===== src/rtl/apb_reg_bank.sv =====
// APB slave register bank: NREGS byte-strobed control registers, a live status word,
// a W1C interrupt flag register with enable mask, and programmable wait states.
module apb_reg_bank #(
    parameter int DWIDTH      = 32,
    parameter int NREGS       = 4,
    parameter int AWIDTH      = 4,
    parameter int WAIT_STATES = 0
) (
    input  logic                    PCLK,
    input  logic                    PRESETn,
    input  logic                    PSEL,
    input  logic                    PENABLE,
    input  logic                    PWRITE,
    input  logic [AWIDTH-1:0]       PADDR,
    input  logic [DWIDTH-1:0]       PWDATA,
    input  logic [DWIDTH/8-1:0]     PSTRB,
    output logic [DWIDTH-1:0]       PRDATA,
    output logic                    PREADY,
    output logic                    PSLVERR,
    input  logic [DWIDTH-1:0]       status_in,
    input  logic [DWIDTH-1:0]       irq_set,
    output logic [NREGS*DWIDTH-1:0] regs_out,
    output logic                    irq
);

    localparam int NBYTES     = DWIDTH / 8;
    localparam int CW         = (WAIT_STATES > 0) ? $clog2(WAIT_STATES + 1) : 1;
    localparam int IDX_STATUS = NREGS;
    localparam int IDX_IFLAG  = NREGS + 1;
    localparam int IDX_IEN    = NREGS + 2;
    localparam logic [CW-1:0] CNT_LAST = CW'(WAIT_STATES);

    logic [CW-1:0]                 cnt;
    logic [NREGS-1:0][DWIDTH-1:0]  ctrl_q;
    logic [DWIDTH-1:0]             iflag_q;
    logic [DWIDTH-1:0]             ien_q;

    logic              access;
    logic              cnt_done;
    logic              unmapped;
    logic              is_ctrl;
    logic              is_status;
    logic              commit;
    int                addr_idx;
    logic [DWIDTH-1:0] byte_mask;
    logic [DWIDTH-1:0] wr_bits;
    logic [DWIDTH-1:0] iflag_clr;
    logic [DWIDTH-1:0] rd_mux;

    assign access    = PSEL & PENABLE;
    assign cnt_done  = (cnt == CNT_LAST);
    assign addr_idx  = int'(PADDR);
    assign is_ctrl   = (addr_idx < NREGS);
    assign is_status = (addr_idx == IDX_STATUS);
    assign unmapped  = (addr_idx > IDX_IEN);

    // PRESETn gating keeps PREADY quiet while reset is held even with zero wait states.
    assign PREADY  = PRESETn & access & cnt_done;
    assign PSLVERR = PREADY & (unmapped | (PWRITE & is_status));
    assign commit  = PREADY & PWRITE & ~PSLVERR;

    always_comb begin
        byte_mask = '0;
        for (int k = 0; k < NBYTES; k++) begin
            byte_mask[k*8 +: 8] = {8{PSTRB[k]}};
        end
    end

    assign wr_bits   = PWDATA & byte_mask;
    assign iflag_clr = (commit && addr_idx == IDX_IFLAG) ? wr_bits : '0;

    always_ff @(posedge PCLK or negedge PRESETn) begin
        if (!PRESETn) begin
            cnt <= '0;
        end else if (!access || cnt_done) begin
            cnt <= '0;
        end else begin
            cnt <= cnt + CW'(1);
        end
    end

    always_ff @(posedge PCLK or negedge PRESETn) begin
        if (!PRESETn) begin
            ctrl_q <= '0;
        end else begin
            for (int i = 0; i < NREGS; i++) begin
                if (commit && addr_idx == i) begin
                    ctrl_q[i] <= (ctrl_q[i] & ~byte_mask) | wr_bits;
                end
            end
        end
    end

    always_ff @(posedge PCLK or negedge PRESETn) begin
        if (!PRESETn) begin
            ien_q <= '0;
        end else if (commit && addr_idx == IDX_IEN) begin
            ien_q <= (ien_q & ~byte_mask) | wr_bits;
        end
    end

    // New events are OR-ed in after the clear so a same-cycle set always survives.
    always_ff @(posedge PCLK or negedge PRESETn) begin
        if (!PRESETn) begin
            iflag_q <= '0;
        end else begin
            iflag_q <= (iflag_q & ~iflag_clr) | irq_set;
        end
    end

    always_comb begin
        rd_mux = '0;
        if (is_ctrl) begin
            for (int i = 0; i < NREGS; i++) begin
                if (addr_idx == i) begin
                    rd_mux = ctrl_q[i];
                end
            end
        end else if (is_status) begin
            rd_mux = status_in;
        end else if (addr_idx == IDX_IFLAG) begin
            rd_mux = iflag_q;
        end else if (addr_idx == IDX_IEN) begin
            rd_mux = ien_q;
        end
    end

    assign PRDATA   = (PREADY & ~PWRITE & ~PSLVERR) ? rd_mux : '0;
    assign regs_out = ctrl_q;
    assign irq      = |(iflag_q & ien_q);

endmodule


===== config.mk =====
export PLATFORM = ihp-sg13g2
export DESIGN_NAME = apb_reg_bank
export DESIGN_NICKNAME = d
export VERILOG_FILES = /design/src/rtl/apb_reg_bank.sv
export SDC_FILE = /design/constraint.sdc
export NUM_CORES = 1
export LEC_CHECK = 0
export BUFFER_PORTS_ARGS = -buffer_cell sg13g2_buf_2
export CORE_UTILIZATION = 45
export DETAILED_ROUTE_END_ITERATION = 8
export PLACE_DENSITY = 0.7
export SETUP_SLACK_MARGIN = 0.5
export SKIP_LAST_GASP = 1
export SLEW_MARGIN = 0
export SYNTH_ARGS = -nofsm -noshare
export SYNTH_HDL_FRONTEND = slang
export SYNTH_SLANG_ARGS = --single-unit

===== constraint.sdc =====
create_clock -name PCLK -period 1.4 [get_ports PCLK]
set_clock_uncertainty 0.1 [all_clocks]
set_input_delay 0.21 -clock PCLK [delete_from_list [all_inputs] [get_ports PCLK]]
set_output_delay 0.21 -clock PCLK [all_outputs]
set_load 0.03 [all_outputs]

==> metrics list, run 1 <==
- The flow ran to the end, but the final reports show violations.
- The checks that failed: max-fanout violations, negative setup slack.
* Num rows: 52
- Portion of the post-synthesis area used by sequential elements: between 50% and 60%
* Maximum buffer depth of the clock tree: 3
* Avg Vias per Cell: about 6.4
- Of all cell types, the one taking the most synthesized area is sg13g2_dfrbpq_1.
* Delay contributed by the slowest stage of the critical path: about 0.22 ns
* CTS clk-pin slew, worst paths: about 0.030 ns
* Final worst hold slack: roughly 0.032 ns
- Die height: about 230 um
- First-pass iteration count of the detailed router: 5
- Counting instances, the worst hold path has a depth of 3.
* Commonest cells after routing, fill and taps aside: 207 x sg13g2_buf_8, 197 x sg13g2_buf_2, 160 x sg13g2_mux2_1
- Unrepaired setup endpoints after global routing: yes
* Clock tree sinks: roughly 190
- In this run, synthesis produced a sequential element count of about 190.
- Switching Fraction: 17.26%
- Number of nets produced by synthesis: 1054
- The detailed router finished its first iteration with between 600 and 700 violations.
- By area the synthesized netlist is led by sg13g2_dfrbpq_1 53%, sg13g2_mux2_1 16%, sg13g2_nor3_1 6.5%.
* TritonCTS Buffers: 49
- Post-Layout Cell Count: between 1500 and 2000
- Worst slew margin: about 90%
- TritonCTS built the clock tree.
- The clock tree synthesis step divided the H-tree into 5 levels.
- Effective utilization at floorplan: 45.59%
- The internal portion of the total power is about 12 mW.
* Period minus WS final: between 1.5 and 2 ns
* Overflow left after global routing: 0
* Total global-route track usage: roughly an eighth
* Clock root cell: sg13g2_buf_8
* Highest Clock Rate: between 600 and 700 MHz
- Final Wtd Congestion: approximately 0.56
- At the pin with the least slew margin, the transition time is around 0.26 ns.
* Residual DRC: 0
* Library cells used by synthesis: 25
- Walking the worst path, the cells encountered are a22oi_1 > nand4_1 > or4_1 > buf_8.
- Max-cap violations in this run came to 0.
- The max-slew violation total from the final report came to 0.
- Critical-path top delay cell: sg13g2_or4_1
- Power Dens Cells: between 400 and 500 mW/mm^2
- Clock latency on the worst-skew pair: approximately 0.37 ns
- Number of placed I/O pins: 272
- Most frequently used flop master after synthesis: sg13g2_dfrbpq_1
- Final net count: 1615
* Leading cell type in the layout, fill and taps excluded: sg13g2_buf_8
- Origin of the worst min-delay path: PSTRB[0]
- Minimum setup slack after placement: -0.1745 ns
- Of all nets on the critical path, the largest fanout is 3.
* Final period util: 111.0%
- The number of hold-slack violations in the final timing report came to 0.
- The first global-routing pass estimated between 70000 and 80000 um of wire.
* Fraction of power consumed by sequential logic: between 50% and 60%
- Number of max-fanout violations in the final report: 1
* Summed negative setup slack over all endpoints: -0.7255 ns
- Die Width: between 200 and 250 um
- Critical Path Source: iflag_q[30]
* Average wire length per cell after detail routing: 37.51 um
- The worst register-to-register path begins at ien_q[5].
- Synthesis produced 945 cells.
* Critical setup path kind: reg2out
- Total instance count after detailed placement: about 1300
- Leakage power of the design: ~1000 nW
- Core ar.: 0.03897 sq mm
* Mapped Area: 0.01776 sq mm
- Each instance of the synthesized netlist takes up on average 18.80 sq um.
- In this run the power spent charging and discharging nets is around 2.4 mW.
* Fraction of power consumed by the clock network: between 30% and 40%
- STA classifies the critical path startpoint as a flop.
* Port buffer count: ~270
- Across all setup checks in the final design, the least slack found is -0.1543 ns.
* Number of tap cells added at floorplan: 0
* Yosys warnings: 1
* Kind of capture point of the worst setup path: output port
* Critical Path RT: around 1.1 ns
- The worst register-to-register path has a depth of 3.
- Share of layout cells above drive strength 1: about 46%
* Worst hold path class: in2reg
* Via Count: between 9000 and 10000
- In this run the biggest area consumer among cell types represents 52.95% of the synthesized area.
- Relative to the synthesized area, the layout overhead comes to 62.24%.
- Final routed wirelength across all metal layers: 56420 um
* HPWL after DPL: approximately 41000 um
- Arrival time reported for the critical path endpoint: 1.24 ns
- Via count of the first global-routing pass: roughly 9800
* Proportion of power drawn by combinational gates: roughly 9.2%
* Area enclosed by the die boundary: ~0.055 sq mm
- Endpoints failing setup: 24
- The count of nets left with antenna violations once routing finished came out at 0.
- Number of antenna violations at the first check in global routing: 0
* Worst voltage drop across the vdd grid: 0.009480 V
* Inserted Diodes: 0
- Entering global routing, the biggest net connects 17 pins.
[worst paths after layout]
kind                                to  slack [ns]
hold / removal              iflag_q[3]        0.03
min in group asynchronous    ien_q[29]        0.10
setup reg to reg              ien_q[5]        0.74
hold reg to reg            regs_out[0]        0.23
max in group asynchronous  iflag_q[20]        0.41
setup / recovery                   irq       -0.15
[registers in the layout, summed over array words and instances (netlist names)]
name,flops
regs_out,128
ien_q,32
iflag_q,32
[logic make-up after synthesis]
kind of cell | Yosys count | synth area share (%)
buf+inv | 211 | 8.600
mux | 160 | 16.34
simple gates | 268 | 14.49
flops | 192 | 52.95
compound gates | 114 | 7.616
[worst max-delay path, delay by kind of cell (launching register included)]
kind / cells / cell delay (ns)
flip-flops: 1 / 0.20
AO/OA/AOI/OAI: 1 / 0.16
AND/OR/NAND/NOR: 2 / 0.42
buffers and inverters: 1 / 0.10
[layout make-up]
type                            count  area (sq um)
Sequential cell                   192          9566
Multi-Input combinational cell    542          7729
Clock buffer                       49          1504
Timing Repair Buffer              591          9301
Fill cell                        1519         10140
Inverter                          130         722.1
[per-stage QoR]
step                utilization, %  power (mW)  cell area [sq um]
global route                 73.97       14.26              28820
CTS                          67.64       13.71              26360
detailed placement           57.14       8.490              22270
finish                       73.97       13.94              28820
floorplan                        -       7.967              18600
global placement             57.14       8.480              22270
[synth_stat cells, types with 2 or more instances]
cell type / n
sg13g2_nand2b_1: 3
sg13g2_buf_8: 5
sg13g2_nor2_1: 6
sg13g2_mux2_1: 160
sg13g2_and3_1: 4
sg13g2_nand3_1: 19
sg13g2_a22oi_1: 16
sg13g2_a221oi_1: 32
sg13g2_dfrbpq_1: 192
sg13g2_nor4_1: 33
sg13g2_a21o_1: 32
sg13g2_a21oi_1: 33
sg13g2_buf_4: 15
sg13g2_and2_1: 32
sg13g2_nand4_1: 36
sg13g2_or2_1: 2
sg13g2_nor2_2: 2
sg13g2_nor3_1: 128
sg13g2_buf_1: 38
sg13g2_inv_1: 130
sg13g2_buf_2: 23
[power by group through the flow]
| stage | logic (mW) | clock network (mW) | registers [mW] |
|---|---|---|---|
| final | 1.28 | 5.11 | 7.56 |
| after global routing | 1.35 | 5.34 | 7.57 |
| after CTS | 1.12 | 5.06 | 7.53 |
| after detailed placement | 0.904 | 0 | 7.59 |
| after global placement | 0.896 | 0 | 7.58 |
| after floorplan | 0.310 | 0 | 7.66 |
[timing repair]
action	in CTS	in global routing
endpoints found under the setup margin	416	408
pin swaps	53	79
hold buffers	64	0
setup buffers	33	29
hold endpoints to repair	192	0
resized for setup	165	328
[routing by layer]
layer	vias to the layer above	global-route usage [%]	wire length [um]
Metal3	416	20.54	24650
Metal2	4571	30.94	28860
Metal1	4628	-	-
Metal4	4	0.3591	2888
Metal5	-	0	19
Power figures use the tool's default switching activity.
==> run 2, diff against run 1 <==
Settings changed: RECOVER_POWER set to 25, SKIP_LAST_GASP 1 to not set.
Clock period 1.4 ns to 1.8 ns, I/O delays scaled along.
==> run 2 against run 1 <==
  * The flow finishes with violations (max-fanout violations)
  * Non-clock buffer count down 58
  * Final area is 5.1% lower
  * Via count fell by 3.2%
  * Final cell count shrank 3.9%
  * First-iteration DRC count decreased by 7.0%
  * Register-to-register slack better by 0.48 ns
  * Total power is 23% lower
  * Flip-flop and latch count is the same
  * Clock power is 23% lower
  * Critical path depth rose by 6
  * Die area is the same
  * Critical endpoint is now PRDATA[23]
  * Largest cell class unchanged
  * Largest power group unchanged
==> metrics list, run 2 (same netlist as run 1, synthesis figures left out) <==
- Power spread over the standard cell area amounts to around 390 mW/mm^2.
- FF/Latch Area: 0.009417 sq mm
- For this run, global-route usage on Metal2 was measured as 30.53%.
- Unrepaired setup endpoints after global routing: yes
- Summed negative setup slack over all endpoints: 0 ns
- Post-route antenna net violation count: 0
- After the last flow step, the layout net total stands at 1557.
* Number of antenna violations at the first check in global routing: 0
- Area enclosed by the die boundary: 0.05461 sq mm
* Maximum buffer depth of the clock tree: 3
- Number of max-cap violations: 0
- In this run the register-to-register setup slack is roughly 1.2 ns.
* Die height: 233.7 um
- Counting the buffers created by CTS gives between 40 and 50.
* Failing checks: max-fanout violations
* Leading cell type in the layout, fill and taps excluded: sg13g2_buf_2
- The design received a total of 0 well taps at floorplan.
- Traced cell by cell, the critical path runs through buf_1 > nand3_1 > buf_1 > nor2_2 > nand3_1 > buf_2 > buf_16 > buf_8 > a21oi_2 > buf_8.
- Origin of the worst min-delay path: PWDATA[8]
- Critical-path top delay cell: sg13g2_buf_1
* Cell count of the worst reg-to-reg path: 1
* HPWL after DPL: roughly 40000 um
- STA classifies the critical path startpoint as an input pin.
- Average wire length per cell after detail routing: approximately 38 um
* Residual DRC: 0
- CTS clk-pin slew, worst paths: 0.03 ns
- Commonest cells after routing, fill and taps aside: 262 x sg13g2_buf_2, 186 x sg13g2_dfrbpq_1, 160 x sg13g2_mux2_1
* Overall power consumption: ~11 mW
* Result of the run: finished, violations left
* Overflow left after global routing: 0
* Period minus WS final: 1.684 ns
* Core ar.: 0.03897 sq mm
* Num rows: 52
* Number of buffers and inverters on the critical path: 6
* TritonCTS clock tree: built
- Dividing the detail-routed via count by the number of cells gives approximately 6.4.
* Final routed wirelength across all metal layers: roughly 55000 um
* Kind of capture point of the worst setup path: output port
- The first global-routing pass estimated 77980 um of wire.
- Clock tree sinks: 192
* Global-route track usage on Metal4: 0.4469%
- Largest register FFs: 128
* Largest net degree at the start of global routing: 17
- Post-Layout Cell Count: roughly 1400
- Effective utilization at floorplan: about 46%
- Counting the fill cells in the layout gives 1595.
* Endpoints failing setup: 0
- Initial detailed-routing violation count: 594
* Port buffer count: approximately 270
- Final period util: ~94%
- Along the worst path, the maximum fanout reaches 6.
* Final Wtd Congestion: just under 0.6
- CP top delay family: buffers and inverters
- GR Metal3 Demand/Resource: between 20% and 30%
- Count of endpoints failing hold in the final timing report: 0
- The path with the worst hold slack has its endpoint at ien_q[8].
- Critical Path RT: 1.43 ns
* First-pass iteration count of the detailed router: 5
* Share of layout cells above drive strength 1: around 44%
* Actual transition at the worst max-transition pin: about 0.28 ns
* Critical setup path kind: in2out
* Max-slew violations: 0
- The max-fanout violation count was 1.
* Clock latency on the worst-skew pair: 0.36 ns
- Number of placed I/O pins: 272
- For this run, the top clock speed supported by timing is between 500 and 600 MHz.
* Multi-input gate area in the final layout: 0.008223 sq mm
* Delay contributed by the slowest stage of the critical path: around 0.14 ns
- Worst Hold Path Cells: 2
* Relative area change from synthesis to final layout: 53.96%
* Worst hold path class: in2reg
* Die Width: between 200 and 250 um
- Total instance count after detailed placement: around 1300
- In this run the critical register-to-register path is captured at ien_q[28].
- Gr busiest metal: Metal2
* Post-route core utilization: 70.19%
- The startpoint identified for the worst register-to-register timing path is ien_q[28].
- Leakage power of the design: 1025 nW
- Via count of the first global-routing pass: just under 10000
- CTS placed an instance of sg13g2_buf_8 at the clock tree root.
- Headroom to the max-slew limit came out at between 80 and 90%.
- Data arrives at the worst endpoint at approximately 1.3 ns.
- 0 antenna diodes ended up in the layout.
- Via Count: between 9000 and 10000
- Placed inst area: approximately 0.021 sq mm
- The clock tree synthesis step divided the H-tree into 5 levels.
* Post-route standard cell area excluding fillers: 0.02735 sq mm
- Across the VDD grid, the largest voltage drop is approximately 0.0061 V.
* Total global-route track usage: 12.77%
[run 2: cell count changes in the layout (fill, tap and decap cells not counted), sizes merged]
cell | previous run | this run
buf | 576 | 529
dlygate4sd3 | 64 | 53
[run 2: final cells by class]
| cell class | count | area share, % |
|---|---|---|
| Sequential cell | 192 | 34.43 |
| Timing Repair Buffer | 533 | 27.42 |
| Multi-Input combinational cell | 542 | 30.06 |
| Clock buffer | 49 | 5.500 |
| Inverter | 130 | 2.587 |
[run 2: worst max path at each step]
stage / start / endpoint / slack [ns] / depth (start not counted)
floorplan: PADDR[3] / PRDATA[17] / 0.39 / 9
detailed placement: PADDR[3] / PRDATA[27] / -0.05 / 9
global route: PRESETn / PRDATA[23] / 0.07 / 10
global placement: PADDR[1] / PRDATA[7] / 0.05 / 7
finish: PRESETn / PRDATA[23] / 0.12 / 10
CTS: iflag_q[4] / irq / 0.17 / 4
[run 2: stage by stage]
step / worst slack [ns] / hold slack [ns]
3_5_place_dp: -0.04995 / 0.2201
3_3_place_gp: 0.05333 / 0.2156
2_1_floorplan: 0.3875 / 0.2013
5_1_grt: 0.06696 / 0.01770
6_report: 0.1163 / 0.03455
4_1_cts: 0.1680 / 0.001653
[run 2: report_power, final]
group          switching, mW  internal, mW
sequential            0.0529          5.80
clock                   1.32          2.64
combinational          0.500         0.480
[run 2: what timing repair did]
item / 4_1_cts / 5_1_grt
hold endpoints to repair: 56 / 35
setup buffers: 44 / 15
pin swaps: 84 / 51
hold buffers: 43 / 10
endpoints found under the setup margin: 79 / 100
gates resized for setup: 332 / 91
[run 2: per-layer routing]
layer	vias to the layer above	wire [um]	share of wire, %
Metal1	4514	-	-
Metal2	4462	27390	50
Metal3	329	25110	46
Metal4	3	2410	4.4
Metal5	-	64	0.12
==> run 3, diff against run 2 <==
Clock period 1.8 ns to 1.9 ns, I/O delays scaled along.
==> run 3 against run 2 <==
  * Critical path type is now in2async
  * First-iteration DRC count is the same
  * Global-route usage shrank 0.055 points
  * Largest cell class unchanged
  * Via count shrank 1.1%
  * Largest power group unchanged
  * Critical endpoint is now regs_out[108]
  * Flip-flop and latch count is the same
  * Final area shrank 2.2%
  * The run still ends with max-fanout violations unresolved
==> metrics list, run 3 (same netlist as run 1, synthesis figures left out) <==
- The run finished, with violations left.
- The checks that failed: max-fanout violations.
* Maximum fanout along the worst path: 8
* Net load switching power: about 1.8 mW
* Residual DRC: 0
- In this run the tightest slew margin relative to its limit is 88.64%.
* Global-route Metal2 utilization: 31.68%
* Cells along the critical path: buf_1 > buf_1 > buf_1 > buf_1 > buf_1 > buf_2 > buf_1
* Fraction of power consumed by sequential logic: between 50% and 60%
* Critical Path RT: just under 2 ns
- Highest Clock Rate: between 500 and 600 MHz
* Total global-route track usage: 12.71%
- Maximum buffer depth of the clock tree: 3
- Setup crit start kind: input pin
- Die Width: about 230 um
* Initial detailed-routing violation count: 594
* Kind of capture point of the worst setup path: async pin
* Inserted Diodes: 0
- By startpoint and endpoint, the worst setup path is classified as in2async.
- In this run the most used layer during global routing was Metal2.
* Global-route track usage on Metal4: less than 1%
- Proportion of power drawn by combinational gates: between 8 and 9%
- Worst setup path endpoint: regs_out[108]
- The max-fanout violation count was 1.
- Core ar.: about 0.04 sq mm
* Via count of the first global-routing pass: 9631
- For the pin with the worst max-slew slack, the measured transition is roughly 0.28 ns.
* Number of tap cells added at floorplan: 0
- First-pass GRT wire length: around 80000 um
- The kind of cell with the highest combined delay along the critical path is buffers and inverters.
- For this configuration, the core starts out at a cell density of between 40 and 50%.
- Logic depth of the worst path, buffers included: 7
- Die height: 233.7 um
- Delay contributed by the slowest stage of the critical path: 0.25 ns
- In this run the static leakage power is roughly 1000 nW.
- The net count of the finished layout is roughly 1600.
- Unrepaired setup endpoints after global routing: yes
- Summed negative setup slack over all endpoints: 0 ns
- The worst path uses approximately nine tenths of the clock period.
- End of the worst register-to-register path: ien_q[23]
- Overall power consumption: roughly 10 mW
* Overflow left after global routing: 0
- Max-cap violations in this run came to 0.
- For the worst setup path, the data arrival time is 1.78 ns.
- H-Tree Level Count: 5
- Largest net degree at the start of global routing: 17
- Largest register FFs: around 130
* Number of placed I/O pins: 272
* Total internal power: around 8.4 mW
- TritonCTS Buffers: 49
* Clock tree sinks: around 190
* GR Metal3 Demand/Resource: between 10% and 20%
- Commonest cells after routing, fill and taps aside: 264 x sg13g2_buf_2, 185 x sg13g2_dfrbpq_1, 160 x sg13g2_mux2_1
* Power Dens Cells: roughly 380 mW/mm^2
- Reg2Reg Launch Point: ien_q[23]
- Count of endpoints failing hold in the final timing report: 0
- Clock root cell: sg13g2_buf_8
* Worst voltage drop across the vdd grid: approximately 0.01 V
- Cells with a size suffix above 1 make up 43.37% of the layout.
* Number of buffers and inverters on the critical path: 7
* Endpoints failing setup: 0
- The die covers 0.05461 sq mm.
* TritonCTS clock tree: built
- Num rows: 52
* Fraction of power consumed by the clock network: around 37%
* Layout fillers: 1680
* CTS clk-pin slew, worst paths: around 0.030 ns
* Via Count: slightly above 9000
- The max-slew violation total from the final report was 0.
* Switching Fraction: about 18%
* Final Wtd Congestion: 0.5634
* Period minus WS final: 1.688 ns
- The path class of the tightest hold or removal check is in2reg.
- Number of antenna violations at the first check in global routing: 0
- Dividing the detail-routed via count by the number of cells gives about 6.4.
- Among the stages of the critical path, the cell type that occurs most often is sg13g2_buf_1.
- In this run the remaining antenna-violating nets after routing total 0.
- For the worst flop-to-flop path, the logic depth is 2.
- R2R Setup Slk: between 1 and 1.5 ns
- Wires add up to about 54000 um.
* Relative area change from synthesis to final layout: 50.57%
- Among all stages on the critical path, the largest delay is contributed by sg13g2_buf_1.
- Once detailed placement completed, the half-perimeter wirelength came to 39480 um.
- At the later pin of the worst-skew pair, clock insertion delay measures roughly 0.37 ns.
- During placement, the flow inserted port buffers numbering 271.
* Leading cell type in the layout, fill and taps excluded: sg13g2_buf_2
- First-pass iteration count of the detailed router: 5
* Critical Path Source: PRESETn
- Average wire length per cell after detail routing: between 30 and 40 um
==> run 3: cell count changes in the layout (fill, tap and decap cells not counted), sizes merged <==
cell / before / now
buf: 529 / 552
dlygate4sd3: 53 / 32
==> run 3: timing repair <==
| item | in CTS | in global routing |
|---|---|---|
| endpoints found under the setup margin | 142 | 55 |
| cloned | 0 | 0 |
| pin swaps | 94 | 46 |
| endpoints found under the hold margin | 32 | 0 |
| gates resized for setup | 379 | 40 |
| hold buffers | 32 | 0 |
| setup buffers | 58 | 12 |
==> run 3: power groups by stage <==
| stage | Sequential [mW] | Clock [mW] | Combinational [mW] |
|---|---|---|---|
| 2_1_floorplan | 5.64 | 0 | 0.215 |
| 3_3_place_gp | 5.59 | 0 | 0.597 |
| 3_5_place_dp | 5.59 | 0 | 0.602 |
| 4_1_cts | 5.54 | 3.78 | 0.844 |
| 5_1_grt | 5.55 | 3.95 | 0.932 |
| 6_report | 5.54 | 3.78 | 0.881 |
==> run 3: worst min path at each step <==
stage / start / endpoint / slack [ns] / cells after the start
after floorplan: iflag_q[23] / iflag_q[23] / 0.20 / 1
after global placement: iflag_q[23] / iflag_q[23] / 0.21 / 1
after detailed placement: iflag_q[23] / iflag_q[23] / 0.22 / 1
after CTS: PWDATA[13] / regs_out[13] / 0.02 / 2
after global routing: PWDATA[31] / regs_out[127] / 0.02 / 2
final: PWDATA[20] / regs_out[52] / 0.05 / 2
==> run 3: layout make-up <==
cell class	instances	area [sq um]	share of cell area (%)
Sequential cell	192	9419	35.21
Inverter	130	707.6	2.646
Clock buffer	49	1504	5.623
Timing Repair Buffer	535	6929	25.91
Multi-Input combinational cell	542	8188	30.61
==> run 3: layer usage <==
| metal | wire (um) | share of wire (%) |
|---|---|---|
| Metal2 | 27710 | 51 |
| Metal3 | 23690 | 44 |
| Metal4 | 2492 | 4.6 |
| Metal5 | 5 | 0.0093 |
==> run 3: worst reg2reg max path, delay by kind of cell, from the launching register on <==
kind,cells,stage delay (ns)
flops,1,0.19
mux,1,0.12
buf+inv,1,0.08
==> run 3: stage by stage <==
stage / util [%] / instance area (sq um) / hold slack [ns] / std cells / setup slack (ns)
2_1_floorplan: - / 18370 / 0.2013 / 945 / 0.4574
3_3_place_gp: 54.07 / 21070 / 0.2134 / 1297 / 0.04427
3_5_place_dp: 54.07 / 21070 / 0.2159 / 1297 / 0.005988
4_1_cts: 67.78 / 26410 / 0.02200 / 1436 / 0.2175
5_1_grt: 68.64 / 26750 / 0.01805 / 1448 / 0.1606
6_report: 68.64 / 26750 / 0.04597 / 1448 / 0.2125
